--- src/rtl/pc_redirect_controller.sv ---
// Next-PC select and pipeline squash control with a 2-bit saturating branch history table.
// Redirects resolve combinationally in execute; the squash that follows is registered.
module pc_redirect_controller #(
    parameter logic [4:0] ALU_JAL        = 5'b01010,
    parameter logic [4:0] ALU_JALR       = 5'b01011,
    parameter int         BHT_INDEX_BITS = 6
) (
    input  logic        i_clk,
    input  logic        i_rst_n,
    input  logic        i_stall_execution_stage,
    input  logic [4:0]  i_alu_instruction,
    input  logic        i_branch_execution,
    input  logic        i_branch_taken,
    input  logic        i_predicted_taken_execution,
    input  logic [31:0] i_pc_execution,
    input  logic [31:0] i_pc_fetch,
    input  logic        i_btb_hit,
    input  logic        i_btb_is_jump,
    output logic        o_pc_rs_1_select,
    output logic        o_pc_predict_select,
    output logic        o_pc_mispredict_select,
    output logic        o_predict_taken,
    output logic        o_clear_decoding_stage,
    output logic        o_clear_execution_stage,
    output logic [31:0] o_mispredict_count
);

    // state | meaning
    // RUN   | execute instruction resolved each unstalled cycle
    // FLUSH | decode/execute squashed, nothing resolved
    typedef enum logic {RUN = 1'b0, FLUSH = 1'b1} state_t;

    localparam int BHT_ENTRIES = 1 << BHT_INDEX_BITS;

    state_t      r_state;
    logic        r_clear;
    logic [31:0] r_mispredict_count;
    logic [1:0]  r_bht [BHT_ENTRIES];

    logic [BHT_INDEX_BITS-1:0] w_fetch_idx;
    logic [BHT_INDEX_BITS-1:0] w_exec_idx;
    logic [1:0]                w_fetch_ctr;
    logic                      w_eval;
    logic                      w_is_jal;
    logic                      w_is_jalr;
    logic                      w_redirect;
    logic                      w_bht_update;

    assign w_fetch_idx = i_pc_fetch[BHT_INDEX_BITS+1:2];
    assign w_exec_idx  = i_pc_execution[BHT_INDEX_BITS+1:2];
    assign w_fetch_ctr = r_bht[w_fetch_idx];
    assign w_is_jal    = (i_alu_instruction == ALU_JAL);
    assign w_is_jalr   = (i_alu_instruction == ALU_JALR);

    // Reset low also blocks evaluation so nothing redirects while the block is held.
    assign w_eval = (r_state == RUN) & ~i_stall_execution_stage & i_rst_n;

    always_comb begin
        w_redirect = 1'b0;
        if (w_eval) begin
            if (w_is_jalr) begin
                w_redirect = 1'b1;
            end else if (w_is_jal) begin
                w_redirect = ~i_predicted_taken_execution;
            end else if (i_branch_execution) begin
                w_redirect = i_branch_taken ^ i_predicted_taken_execution;
            end
        end
    end

    assign w_bht_update = w_eval & i_branch_execution & ~w_is_jal & ~w_is_jalr;

    assign o_pc_rs_1_select        = w_eval & w_is_jalr;
    assign o_pc_mispredict_select  = w_redirect;
    assign o_predict_taken         = (r_state == RUN) & ~w_redirect & i_btb_hit
                                     & (i_btb_is_jump | w_fetch_ctr[1]);
    assign o_pc_predict_select     = o_predict_taken;
    assign o_clear_decoding_stage  = r_clear;
    assign o_clear_execution_stage = r_clear;
    assign o_mispredict_count      = r_mispredict_count;

    always_ff @(posedge i_clk or negedge i_rst_n) begin
        if (!i_rst_n) begin
            r_state            <= RUN;
            r_clear            <= 1'b0;
            r_mispredict_count <= '0;
        end else begin
            case (r_state)
                RUN: begin
                    if (w_redirect) begin
                        r_state <= FLUSH;
                        r_clear <= 1'b1;
                        if (r_mispredict_count != 32'hFFFF_FFFF) begin
                            r_mispredict_count <= r_mispredict_count + 32'd1;
                        end
                    end
                end
                FLUSH: begin
                    // Clear outranks stall: the squash holds until execute is free to move.
                    if (!i_stall_execution_stage) begin
                        r_state <= RUN;
                        r_clear <= 1'b0;
                    end
                end
                default: begin
                    r_state <= RUN;
                    r_clear <= 1'b0;
                end
            endcase
        end
    end

    always_ff @(posedge i_clk or negedge i_rst_n) begin
        if (!i_rst_n) begin
            for (int i = 0; i < BHT_ENTRIES; i++) begin
                r_bht[i] <= 2'b01;
            end
        end else if (w_bht_update) begin
            if (i_branch_taken) begin
                if (r_bht[w_exec_idx] != 2'b11) begin
                    r_bht[w_exec_idx] <= r_bht[w_exec_idx] + 2'd1;
                end
            end else if (r_bht[w_exec_idx] != 2'b00) begin
                r_bht[w_exec_idx] <= r_bht[w_exec_idx] - 2'd1;
            end
        end
    end

endmodule

--- config.mk ---
export PLATFORM = ihp-sg13g2
export DESIGN_NAME = pc_redirect_controller
export DESIGN_NICKNAME = d
export VERILOG_FILES = /design/src/rtl/pc_redirect_controller.sv
export SDC_FILE = /design/constraint.sdc
export NUM_CORES = 1
export LEC_CHECK = 0
export ABC_AREA = 1
export BUFFER_PORTS_ARGS = -buffer_cell sg13g2_buf_4
export CORE_MARGIN = 17
export CORE_UTILIZATION = 36
export DETAILED_ROUTE_END_ITERATION = 8
export PLACE_DENSITY = 0.65
export SYNTH_ARGS = -nofsm -noshare
export SYNTH_HDL_FRONTEND = slang
export SYNTH_SLANG_ARGS = --single-unit
export TNS_END_PERCENT = 100
--- constraint.sdc ---
create_clock -name i_clk -period 5.6 [get_ports i_clk]
set_input_delay 0.56 -clock i_clk [delete_from_list [all_inputs] [get_ports i_clk]]
set_output_delay 0.56 -clock i_clk [all_outputs]
set_load 0.05 [all_outputs]
==> run summary, run 1 <==
Together, buffers and inverters on the worst path number 6. Relative to the synthesized area, the layout overhead comes to 16.22%. The number of nets in the finished design is 1312, and the length of the first detailed-routing pass in iterations is 5.

The routed layout has 8171 vias. The congestion estimate from routability-driven global placement came to 0.5316. During placement, the flow inserted port buffers numbering 62. Post-synthesis cell area: 15780 µm². The run gives 0 ps as the total negative slack.

The total power density per cell area came out at 172.2 nW/µm². Per report_power, the clock group accounts for 39.2% of the total. The clock passes through at most 3 buffers. The hold buffer count at cts was 0. The most used flip-flop cell after synthesis is sg13g2_dfrbpq_1. The H-tree was split into 5 levels.

In this run, CTS created clock tree buffers numbering 49. STA classifies the critical path endpoint as a register. The tools report the required arrival time at the worst endpoint as 5840 ps. Registers are responsible for 52.7% of the overall power. The number of antenna violations at the first check in global routing came out at 0. During I/O placement, the number of pins put on the boundary was 115. The buffers inserted during post-CTS setup optimization was 0; the per-instance average area after synthesis was 14.53 µm². The number of nets with antenna violations after routing is 0. The library cell used most frequently in the layout, excluding fill and tap cells, is sg13g2_nand2_1. The logs give 599 for the number of violations reported at the end of detailed-routing iteration 0 and 286.4 ps for the final worst hold slack. The critical path arrival is 3940 ps, and the static leakage is 1.610 µW. The worst path in the final design needs a cycle of 3704 ps, including I/O delays and setup.

The slowest stage of the critical path is the sg13g2_nand2_1 cell. Dividing the detail-routed via count by the number of cells gives 6.616. The worst ir drop on vdd is 2.129 mV, and the switching power is 594.4 µW. The setup path with the least slack is of type in -> reg.

The number of max-fanout violations in the final report came out at 1. The die span in y works out to 243.4 µm. The logs give 370 ps for the clock latency of the later-clocked register in the worst-skew pair and 1896 ps for the final worst-path setup slack. The distinct cell type count of the synthesized netlist was 29.

The worst-case setup slack after placement is 1644 ps. Startpoint type of the worst setup path: an input pin. For the final number of hold-violating endpoints, the log shows 0.

Summing all multi-input logic gate instances after layout gives 6831 µm². The library cells used most frequently in the layout, excluding fill and tap cells, are sg13g2_nand2_1, sg13g2_dfrbpq_1, sg13g2_nor2_1. TritonCTS built the clock tree. For the final database, setup skew stands at 7.130 ps.

The total of flip-flops plus latches after synthesis was 162; the power share of the combinational group was 8.1%. Based on the critical path, the design can be clocked at up to 270.0 MHz. The clock-pin slew reported for the worst setup and hold paths after clock tree synthesis works out to 30 ps. The first global-routing pass estimated 55540 µm of wire. The portion of the clock cycle consumed by the worst path in the final layout was 66.15%. The number of global-route vias before repair was 8054; the sequential fraction of the synthesis area was 50.29%. Of all nets on the critical path, the largest fanout is 8. For this run the aggregate overflow at the end of global routing stands at 0. The aggregate routed wire length is 36220 µm, and the Yosys warning count is 1. For the detailed placer's ending HPWL, the log shows 26990 µm. For the pin with the worst max-slew slack, the measured transition is 734.4 ps. After detailed routing, the average wire length per cell comes to 29.32 µm.

Cell at the root of the clock tree: sg13g2_buf_8. Synthesis produced a netlist whose cell count is 1086. The worst pin sits at a relative slew slack of 70.71%. Measured along the x axis, the die boundary spans 243.4 µm. The flow ran to the end, but the final reports show violations. For this run, design rule violations remaining after detail routing come to 0. The tools report the largest net degree at the start of global routing as 17. The number of gates resized after CTS was 0.

The number of nets in the synthesized netlist is 1163. The share of cells above drive strength 1 came out at 11.26%. Setup repair after global routing left no endpoint under its margin.

The cell family contributing the most delay on the critical path was simple AND/OR/NAND/NOR gates. The total count of max-transition violations in the final report came out at 0. The layout has 2636 filler cells. In this run switching power makes up 18.82% of total power. Across the run, the number of max-cap violations was 0.

CTS saw 162 sinks. Cell internal power was estimated by the tool at 2563 µW. The logs give 18340 µm² for the post-route cell area and 54 for the number of placement rows.

The class of the tightest hold or removal check was reg -> reg. The number of inserted diodes was 0. The overall global routing resource usage is 8.143%, and the placement-stage cell area is 16830 µm².

The total area of sequential cells was 7936 µm². The delay of the slowest cell on the worst path came out at 390 ps. The critical path goes through buf_4 -> inv_1 -> nor2_1 -> nand2_1 -> inv_1 -> buf_1 -> buf_1 -> a22oi_1 -> nand4_1 -> a22oi_1 -> nand4_1 -> nand3_1 -> nand3_1 -> nor2b_1 -> buf_1 -> nand2_1 -> nor2_1 -> nand2_1 -> o21ai_1. The tools report the number of well taps as 0. The initial utilization of the core area, before any placement, comes to 37.03%. The core region is 42620 µm². Setup violations remaining at the end of the flow were counted as 0. Full die area: 59230 µm². The checks that failed: max-fanout violations.
[cell families (layout without fill, tap and decap cells)]
group / count (synthesis) / in the layout / synth area share [%]
and+or+nand+nor: 504 / 504 / 26.12
buffers and inverters: 145 / 294 / 6.427
xor gates and xnor gates: 14 / 14 / 1.288
muxes: 3 / 3 / 0.3449
DFF: 162 / 162 / 50.29
AOI/OAI and AO/OA: 258 / 258 / 15.53
[worst reg2reg max path: cells and delay by family (launching register included)]
family | cells | stage delay [ps]
simple gates | 14 | 2680
buf+inv | 1 | 290
flops | 1 | 260
[cells in the mapped netlist, types with 8 or more instances]
library cell,number,area [µm²]
sg13g2_inv_1,86,468.1
sg13g2_nor2_1,161,1168
sg13g2_and2_1,8,72.58
sg13g2_a21oi_1,109,988.8
sg13g2_dfrbpq_1,162,7936
sg13g2_nand2_2,22,239.5
sg13g2_nand2b_1,8,72.58
sg13g2_nand3_1,81,734.8
sg13g2_nor3_1,21,190.5
sg13g2_o21ai_1,105,952.6
sg13g2_nand2_1,164,1190
sg13g2_nor4_1,14,152.4
sg13g2_buf_1,47,341.1
sg13g2_nand4_1,8,87.09
sg13g2_a22oi_1,34,368.9
[power groups by stage]
stage	Sequential (µW)	Combinational, µW	Clock (µW)
global placement	1680	251	0
CTS	1660	256	1240
detailed placement	1680	255	0
floorplan	1690	132	0
global route	1670	281	1290
finish	1660	257	1240
[flip-flops by register name, summed over array words and instances, names as in the netlist]
name                    count
r_bht                     128
o_mispredict_count         32
o_clear_decoding_stage      1
r_state                     1
[stage by stage]
stage	power (µW)	std cells	util (%)
after global routing	3244	1235	43.04
after CTS	3163	1235	43.04
after detailed placement	1931	1184	39.48
after global placement	1927	1184	39.48
final	3159	1235	43.04
after floorplan	1820	1086	-
[metal layers]
layer	wire length (µm)	up-vias	track usage, %
Metal1	-	4091	-
Metal2	16370	3770	18.55
Metal3	17640	302	14.17
Metal4	2150	8	0.2791
Metal5	53	-	0
[path summary, 6_finish.rpt]
path | cells past startpoint | slack [ps] | endpoint | startpoint
max | 19 | 1900 | r_bht[71] | i_pc_execution[3]
min | 2 | 290 | r_bht[21] | r_bht[21]
max reg2reg | 15 | 2250 | o_mispredict_count[0] | o_mispredict_count[0]
min reg2reg | 2 | 290 | r_bht[21] | r_bht[21]
max in group asynchronous | 6 | 3880 | r_bht[43] | i_rst_n
min in group asynchronous | 1 | 400 | o_mispredict_count[19] | i_rst_n
[final cells by class]
cell class                 count  area share [%]
timing repair buffer         157           8.675
multi-input combinational    779           37.24
inverter                      86           2.552
clock inverter                 2         0.05935
sequential                   162           43.27
clock buffer                  49           8.201
No activity file was read; power rests on OpenSTA's default activity.
==> run 2, diff against run 1 <==
Clock period 5.6 ns to 3.8 ns, I/O delays scaled along.
==> run 2 against run 1 <==
  * The run still ends with max-fanout violations unresolved
  * Clock power grew 48%
  * Non-clock buffer count grew 15
  * Power grew 48%
  * Worst setup slack lost 1400 ps
  * Global-route usage is essentially flat
  * Clock skew grew 9.1 ps
  * Final area grew 0.83%
  * Cell count grew 1.2%
  * Flip-flop and latch count is the same
  * Worst hold slack lost 96 ps
  * Highest routed layer unchanged
  * Die area is the same
==> run summary, run 2 (synthesis results as in run 1) <==
The internal power of the cells was 3782 µW (+48%); the number of cells in the design after placement was 1199 (+1.3%). The worst clock skew was 16.25 ps (+9.121 ps). For the number of global-route vias before repair, the log shows 8065 (+0.14%). The number of inserted diodes came out at 0 (unchanged). The run gives 0 (unchanged) as the hold buffer count at cts. The run gives 887.0 µW (+49%) as the switching power. The run gives 3.442 mV (+62%) as the worst ir drop on vdd.

The logs give 0 (unchanged) for the number of antenna violations at the first check in global routing and 37.03% (unchanged) for the starting density of the core. The global-route wire length before repair is 55430 µm (-0.21%). Setup repair after global routing left no endpoint under its margin.

Leaving out fill and tap cells, the most frequent cell in the layout is sg13g2_nand2_1. The total negative slack was 0 ps (unchanged). The number of cells in the finished layout apart from fillers was 1250 (+1.2%); the full die area was 59230 µm² (unchanged). The class of the tightest hold or removal check was in -> async. The clock-pin slew reported for the worst setup and hold paths after clock tree synthesis came out at 30 ps (about the same).

From synthesis to final layout, the design area changed by 17.19%. The number of well taps came out at 0 (unchanged). For the number of nets in the finished design, the log shows 1327 (+1.1%).

The tools report the final worst-path setup slack as 504.5 ps (-1391 ps). The worst-case setup slack after placement is 270.5 ps (-1373 ps). The maximum fanout along the worst path was 7 (-1).

The switching power as a share of total power was 18.99% (+0.17 points). The run gives 0 (unchanged) as the total count of max-transition violations in the final report. The horizontal die dimension works out to 243.4 µm (unchanged).

The cell at the root of the clock tree is sg13g2_buf_8. On the critical path, the stage with the largest delay is an instance of sg13g2_nor3_1. The number of flip-flops under the largest register name was 128 (unchanged); the core region area was 42620 µm² (unchanged). The logs give 730 ps (-1520 ps) for the register-to-register setup slack and 162 (unchanged) for the number of clock sinks. The overall global routing resource usage was 8.137% (about the same); the number of I/O port buffers was 62 (unchanged). Placer congestion estimate: 0.5342 (+0.49%). The worst register-to-register path ends at o_mispredict_count[12].

The number of design rule violations left after detail routing was 0 (unchanged). The count of cells resized by post-cts repair came out at 0 (unchanged). The startpoint of the worst-slack reg-to-reg timing path was o_mispredict_count[0]. The logs give 39.2% (about the same) for the clock power share and 54 (unchanged) for the number of placement rows. Detailed placer's ending HPWL: 27200 µm (+0.80%). The achievable frequency was 303.4 MHz; the total power density per cell area was 252.6 nW/µm² (+47%). The run finished, with violations left. The logs give 36340 µm (+0.33%) for the aggregate routed wire length and 1 (unchanged) for the number of max-fanout violations in the final report.

The final worst hold slack was 190.2 ps (-96.22 ps); the die span in y was 243.4 µm (unchanged). The library cells used most frequently in the layout, excluding fill and tap cells, are sg13g2_nand2_1, sg13g2_dfrbpq_1, sg13g2_nor2_1. The tools report the largest net degree at the start of global routing as 17 (unchanged).

Count of final setup violators: 0 (unchanged). For the number of maximum-capacitance constraint violations, the log shows 0 (unchanged). The number of cells on the worst reg-to-reg path was 17 (+2). The checks that failed: max-fanout violations.

TritonCTS built the clock tree. The final number of hold-violating endpoints was 0 (unchanged); the overflow left after global routing was 0 (unchanged). The critical path arrival was 3530 ps (-410 ps); the power share of the combinational group was 8.3% (+0.2 points). Average wire per standard cell: 29.07 µm (-0.87%).

The number of nets with antenna violations after routing is 0 (unchanged), and the minimum clock period after layout is 3295 ps. The part of the power in registers was 52.5% (-0.2 points); the per-cell via count in the routed design was 6.537 (-1.2%). For the post-layout total power, the log shows 4671 µW (+48%). By startpoint and endpoint, the worst setup path is classified as in -> reg. The total via count after detailed routing was 8171 (unchanged); the top-level I/O count was 115 (unchanged). The portion of the clock cycle consumed by the worst path in the final layout works out to 86.72%.

For the clock latency of the later-clocked register in the worst-skew pair, the log shows 380 ps (about the same). STA classifies the critical path startpoint as an input pin. The length of the first detailed-routing pass in iterations came out at 5 (unchanged). The worst setup path is captured at a register. The worst relative slew slack was 73.02% (+2.3 points).

Buffers inserted during post-CTS setup optimization: 0 (unchanged). The static leakage is 1.613 µW (+0.24%). The share of cells above drive strength 1 works out to 11.76% (+0.50 points). r_bht holds more flip-flops than any other register. The required arrival time at the worst endpoint was 4030 ps (-1810 ps); the H-tree level count was 5 (unchanged).

The transition at the pin with the smallest max-transition slack is 676.5 ps (-57.90 ps). The delay of the slowest cell on the worst path works out to 550 ps (+160 ps). The maximum clock insertion buffer count was 3 (unchanged). Number of violations reported at the end of detailed-routing iteration 0: 485 (-19%). For the total CTS buffers, the log shows 49 (unchanged). The critical path goes through buf_4 -> inv_1 -> nor3_1 -> buf_2 -> inv_1 -> nor2_1 -> nor4_1 -> a21oi_1 -> or4_1 -> nand2b_1 -> inv_1 -> nand3b_1 -> nor2b_1 -> nand2_1 -> nor2_1 -> nor2_1 -> a21oi_1.
==> run 2: cell types whose count changed in the layout (fill, tap and decap cells not counted) <==
cell,before,now
sg13g2_buf_1,94,101
sg13g2_buf_2,1,7
sg13g2_buf_8,33,35
==> run 2: worst max-delay path by stage <==
| stage | startpoint | to | slack, ps | cells past startpoint |
|---|---|---|---|---|
| finish | i_pc_execution[4] | r_bht[6] | 500 | 17 |
| floorplan | o_mispredict_count[1] | o_mispredict_count[28] | 1290 | 16 |
| detailed placement | i_pc_execution[4] | r_bht[71] | 270 | 17 |
| global placement | i_pc_execution[4] | r_bht[71] | 240 | 17 |
| CTS | i_pc_execution[4] | r_bht[6] | 660 | 17 |
| global route | i_pc_execution[4] | r_bht[103] | 270 | 17 |
==> run 2: area by class of cell <==
cell class	instances	area, µm²
Multi-Input combinational cell	779	6831
Clock inverter	2	10.89
Clock buffer	49	1504
Timing Repair Buffer	172	1744
Fill cell	2583	24130
Inverter	86	468.1
Sequential cell	162	7936
==> run 2: critical path, delay by kind of cell <==
kind                   cells  cell delay (ps)
buffers and inverters      5              700
AND/OR/NAND/NOR           10             2230
AO/OA/AOI/OAI              2              230
==> run 2: per-layer routing <==
metal | up-vias | global-route usage [%] | routed length (µm) | share of wire, %
Metal2 | 3760 | 18.20 | 16540 | 46
Metal1 | 4112 | - | - | -
Metal4 | 12 | 0.3526 | 2079 | 5.7
Metal3 | 287 | 14.36 | 17600 | 48
Metal5 | - | 0 | 115 | 0.32
==> run 2: power groups by stage <==
stage | Sequential [µW] | Clock, µW | Combinational, µW
after global placement | 2470 | 0 | 379
after CTS | 2450 | 1840 | 385
final | 2450 | 1830 | 387
after detailed placement | 2470 | 0 | 384
after floorplan | 2490 | 0 | 195
after global routing | 2460 | 1920 | 423
==> run 2: stage by stage <==
step | util (%) | area (µm²)
detailed placement | 39.84 | 16980
floorplan | - | 15780
finish | 43.39 | 18490
global route | 43.39 | 18490
CTS | 43.39 | 18490
global placement | 39.84 | 16980
==> run 3, diff against run 2 <==
Settings changed: ABC_AREA 1 to not set.
==> run 3 against run 2 <==
  * Sequential share of layout area increased by 1.1 points
  * Die area grew 1.2%
  * The run still ends with max-fanout violations unresolved
  * Largest cell class unchanged
  * Register-to-register slack gained 620 ps
  * Worst setup slack improved by 430 ps
  * Clock skew shrank 9.3 ps
  * Global-route usage down 1.2 points
  * First-iteration DRC count is 23% lower
  * Final area decreased by 2.5%
  * Fmax is 15% higher
  * Cell count is 30% lower
==> run summary, run 3 <==
For the core region area, the log shows 43710 µm² (+2.6%). In the layout the commonest cells are sg13g2_dfrbpq_1, sg13g2_mux2_1, sg13g2_buf_1. The library cell used most frequently in the layout, excluding fill and tap cells, is sg13g2_dfrbpq_1.

The critical path arrival is 3110 ps (-420 ps), and the number of maximum-capacitance constraint violations is 0 (unchanged). The total count of max-transition violations in the final report was 0 (unchanged); the starting density of the core was 36.59% (-0.44 points). The top cell type's share of synthesized area works out to 49.62% (-0.67 points).

Routing usage on Metal2: 15.53% (-2.7 points). The sequential fraction of the synthesis area came out at 49.62% (-0.67 points). The run gives 0 ps (unchanged) as the total negative slack.

For the Metal3 demand-to-capacity share in global routing, the log shows 12.00% (-2.4 points). The number of flip-flops under the largest register name is 128 (unchanged). The post-synth net total was 815 (-30%); the largest net degree at the start of global routing was 17 (unchanged). The run gives 6024 (-26%) as the total via count after detailed routing. The worst hold path passes through 2 cells. The number of max-fanout violations in the final report is 1 (unchanged). The average wire per standard cell was 35.47 µm (+22%).

The tools report the achievable frequency as 349.2 MHz (+15%). The run gives 46770 µm (-16%) as the global-route wire length before repair. The count of cells resized by post-cts repair was 0 (unchanged). The run gives 6.918% (-1.2 points) as the overall global routing resource usage.

TritonCTS built the clock tree. The number of well taps is 0 (unchanged), and the maximum fanout along the worst path is 8 (+1). The class of the tightest hold or removal check is in -> reg. The run gives 0 (unchanged) as the hold buffer count at cts. The run gives 1350 ps (+620 ps) as the register-to-register setup slack. By area the synthesized netlist is led by sg13g2_dfrbpq_1, sg13g2_mux2_1, sg13g2_mux4_1. The portion of the clock cycle consumed by the worst path in the final layout came out at 75.36% (-11 points). The count of final setup violators was 0 (unchanged); the area of the multi-input gates was 6838 µm² (+0.11%).

The tools report the overflow left after global routing as 0 (unchanged). For the worst ir drop on vdd, the log shows 3.336 mV (-3.1%). The critical path in this run is classified as in -> reg.

For the number of placement rows, the log shows 55 (+1.9%). The tools report the total area of sequential cells as 7936 µm² (unchanged). The post-synthesis cell area is 15990 µm² (+1.3%). The die span in y is 244.8 µm (+0.58%), and the number of clock sinks is 162 (unchanged). The number of global-route vias before repair was 6455 (-20%).

The final reports fail on max-fanout violations. The aggregate routed wire length was 30900 µm (-15%). The per-instance average area after synthesis works out to 21.67 µm² (+49%). The worst setup path is captured at a register. The number of violations reported at the end of detailed-routing iteration 0 was 373 (-23%); the number of I/O port buffers was 62 (unchanged).

The most used flip-flop cell after synthesis is sg13g2_dfrbpq_1. The share of cells above drive strength 1 was 13.66% (+1.9 points); the number of nets in the finished design was 948 (-29%). Buffers inserted during post-CTS setup optimization: 0 (unchanged). The most frequently used cell type in the post-synthesis netlist was sg13g2_dfrbpq_1. The run finished, with violations left. The Metal4 layer usage reported by global route was 0.5114% (+0.16 points). The startpoint type of the worst setup path is an input pin. The distinct cell type count of the synthesized netlist came out at 34 (+17%). The tools report the full die area as 59920 µm² (+1.2%). The total of flip-flops plus latches after synthesis is 162 (unchanged).

The transition at the pin with the smallest max-transition slack is 556.0 ps (-120.5 ps). The run gives 936.3 ps (+431.7 ps) as the final worst-path setup slack. The worst relative slew slack came out at 77.83% (+4.8 points).

Total power density per cell area: 260.6 nW/µm² (+3.2%). The static leakage came out at 1.728 µW (+7.1%). By count the netlist is led by sg13g2_dfrbpq_1, sg13g2_mux2_1, sg13g2_nand3_1. The per-cell via count in the routed design came out at 6.916 (+5.8%). The number of filler instances in the final layout was 2579 (-0.15%). The number of inserted diodes was 0 (unchanged); the clock-pin slew reported for the worst setup and hold paths after clock tree synthesis was 20 ps (about the same).

Number of cells on the worst reg-to-reg path: 11 (-6). Relative to the synthesized area, the layout overhead comes to 12.75%. The global routing stage identified its most utilized layer as Metal2. Setup repair after global routing left no endpoint under its margin. The final number of hold-violating endpoints is 0 (unchanged).

For the H-tree level count, the log shows 5 (unchanged). The run gives 738 (-32%) as the count of mapped cells out of synthesis. The placer congestion estimate was 0.4496 (-16%).

The length of the first detailed-routing pass in iterations was 4 (-1); the top-level I/O count was 115 (unchanged). For the total CTS buffers, the log shows 49 (unchanged). The logs give 1 (unchanged) for the Yosys warning count and 581.3 ps (+310.8 ps) for the worst-case setup slack after placement. The horizontal die dimension was 244.8 µm (+0.58%); the minimum clock period after layout was 2864 ps (-431.7 ps). The number of design rule violations left after detail routing was 0 (unchanged).

The largest area contributor in the netlist was sg13g2_dfrbpq_1. For the detailed placer's ending HPWL, the log shows 22750 µm (-16%). The tools report the number of nets with antenna violations after routing as 0 (unchanged). For the clock latency of the later-clocked register in the worst-skew pair, the log shows 370 ps (about the same). The number of antenna violations at the first check in global routing is 0 (unchanged). The run gives 6.912 ps (-9.339 ps) as the worst clock skew. The register with the most flip-flops in the final layout is r_bht. The logs give 3 (unchanged) for the maximum clock insertion buffer count and 4050 ps (+20 ps) for the required arrival time at the worst endpoint. The root buffer cell chosen for the clock tree is sg13g2_buf_8.
## run 3: cell count changes in the layout (fill, tap and decap cells not counted), moves of 31 or more
| cell | before | now |
|---|---|---|
| sg13g2_inv_1 | 88 | 34 |
| sg13g2_nor2_1 | 161 | 10 |
| sg13g2_a21oi_1 | 109 | 12 |
| sg13g2_o21ai_1 | 105 | 24 |
| sg13g2_nand2_1 | 164 | 26 |
| sg13g2_mux4_1 | 0 | 31 |
| sg13g2_mux2_1 | 3 | 143 |
## run 3: kinds of logic (layout without fill, tap and decap cells)
| family | Yosys count | after routing | synth area share (%) |
|---|---|---|---|
| multiplexers | 174 | 174 | 23.61 |
| XOR/XNOR | 32 | 32 | 2.904 |
| buffers and inverters | 102 | 235 | 7.624 |
| AND/OR/NAND/NOR | 197 | 197 | 11.47 |
| flip-flops | 162 | 162 | 49.62 |
| AO/OA/AOI/OAI | 71 | 71 | 4.772 |
## run 3: stage by stage
stage | instances | hold slack (ps) | cell area (µm²) | power [µW] | utilization (%)
4_1_cts | 871 | 187.3 | 18030 | 4709 | 41.26
3_3_place_gp | 820 | 283.4 | 16520 | 2892 | 37.79
2_1_floorplan | 738 | 296.9 | 15990 | 2769 | -
3_5_place_dp | 820 | 284.6 | 16520 | 2895 | 37.79
6_report | 871 | 211.1 | 18030 | 4699 | 41.26
5_1_grt | 871 | 186.3 | 18030 | 4826 | 41.26
## run 3: final timing paths
kind / from / endpoint
worst min register to register: o_mispredict_count[27] / o_mispredict_count[27]
worst min-delay path: i_stall_execution_stage / r_state
worst max-delay path: i_pc_execution[2] / r_bht[81]
max in group asynchronous: i_rst_n / r_bht[121]
worst max register to register: r_bht[82] / r_bht[81]
min in group asynchronous: i_rst_n / r_bht[47]
## run 3: layout make-up
class,instances,area share [%]
Timing Repair Buffer,151,8.663
Inverter,33,1.006
Clock buffer,49,8.341
Multi-Input combinational cell,474,37.92
Clock inverter,2,0.06037
Sequential cell,162,44.01
## run 3: layer usage
metal,wire (µm),vias to the layer above
Metal5,19,-
Metal4,1141,3
Metal3,15020,128
Metal2,14720,2802
Metal1,-,3091
## run 3: where the power goes
group	switching (µW)	internal, µW
Combinational	228	171
Sequential	46.3	2430
Clock	569	1250
Total	843	3850
## run 3: worst max-delay path, stage by stage
cell             delay, ps
sg13g2_buf_4            90
sg13g2_buf_1           230
sg13g2_inv_1           220
sg13g2_buf_1           210
sg13g2_nand3_1          70
sg13g2_nand4_1         150
sg13g2_a21o_1          150
sg13g2_a221oi_1        130
sg13g2_a22oi_1         110
sg13g2_a221oi_1        500
sg13g2_buf_4           280
sg13g2_buf_1           170
sg13g2_nand3_1         220
sg13g2_mux2_1          190
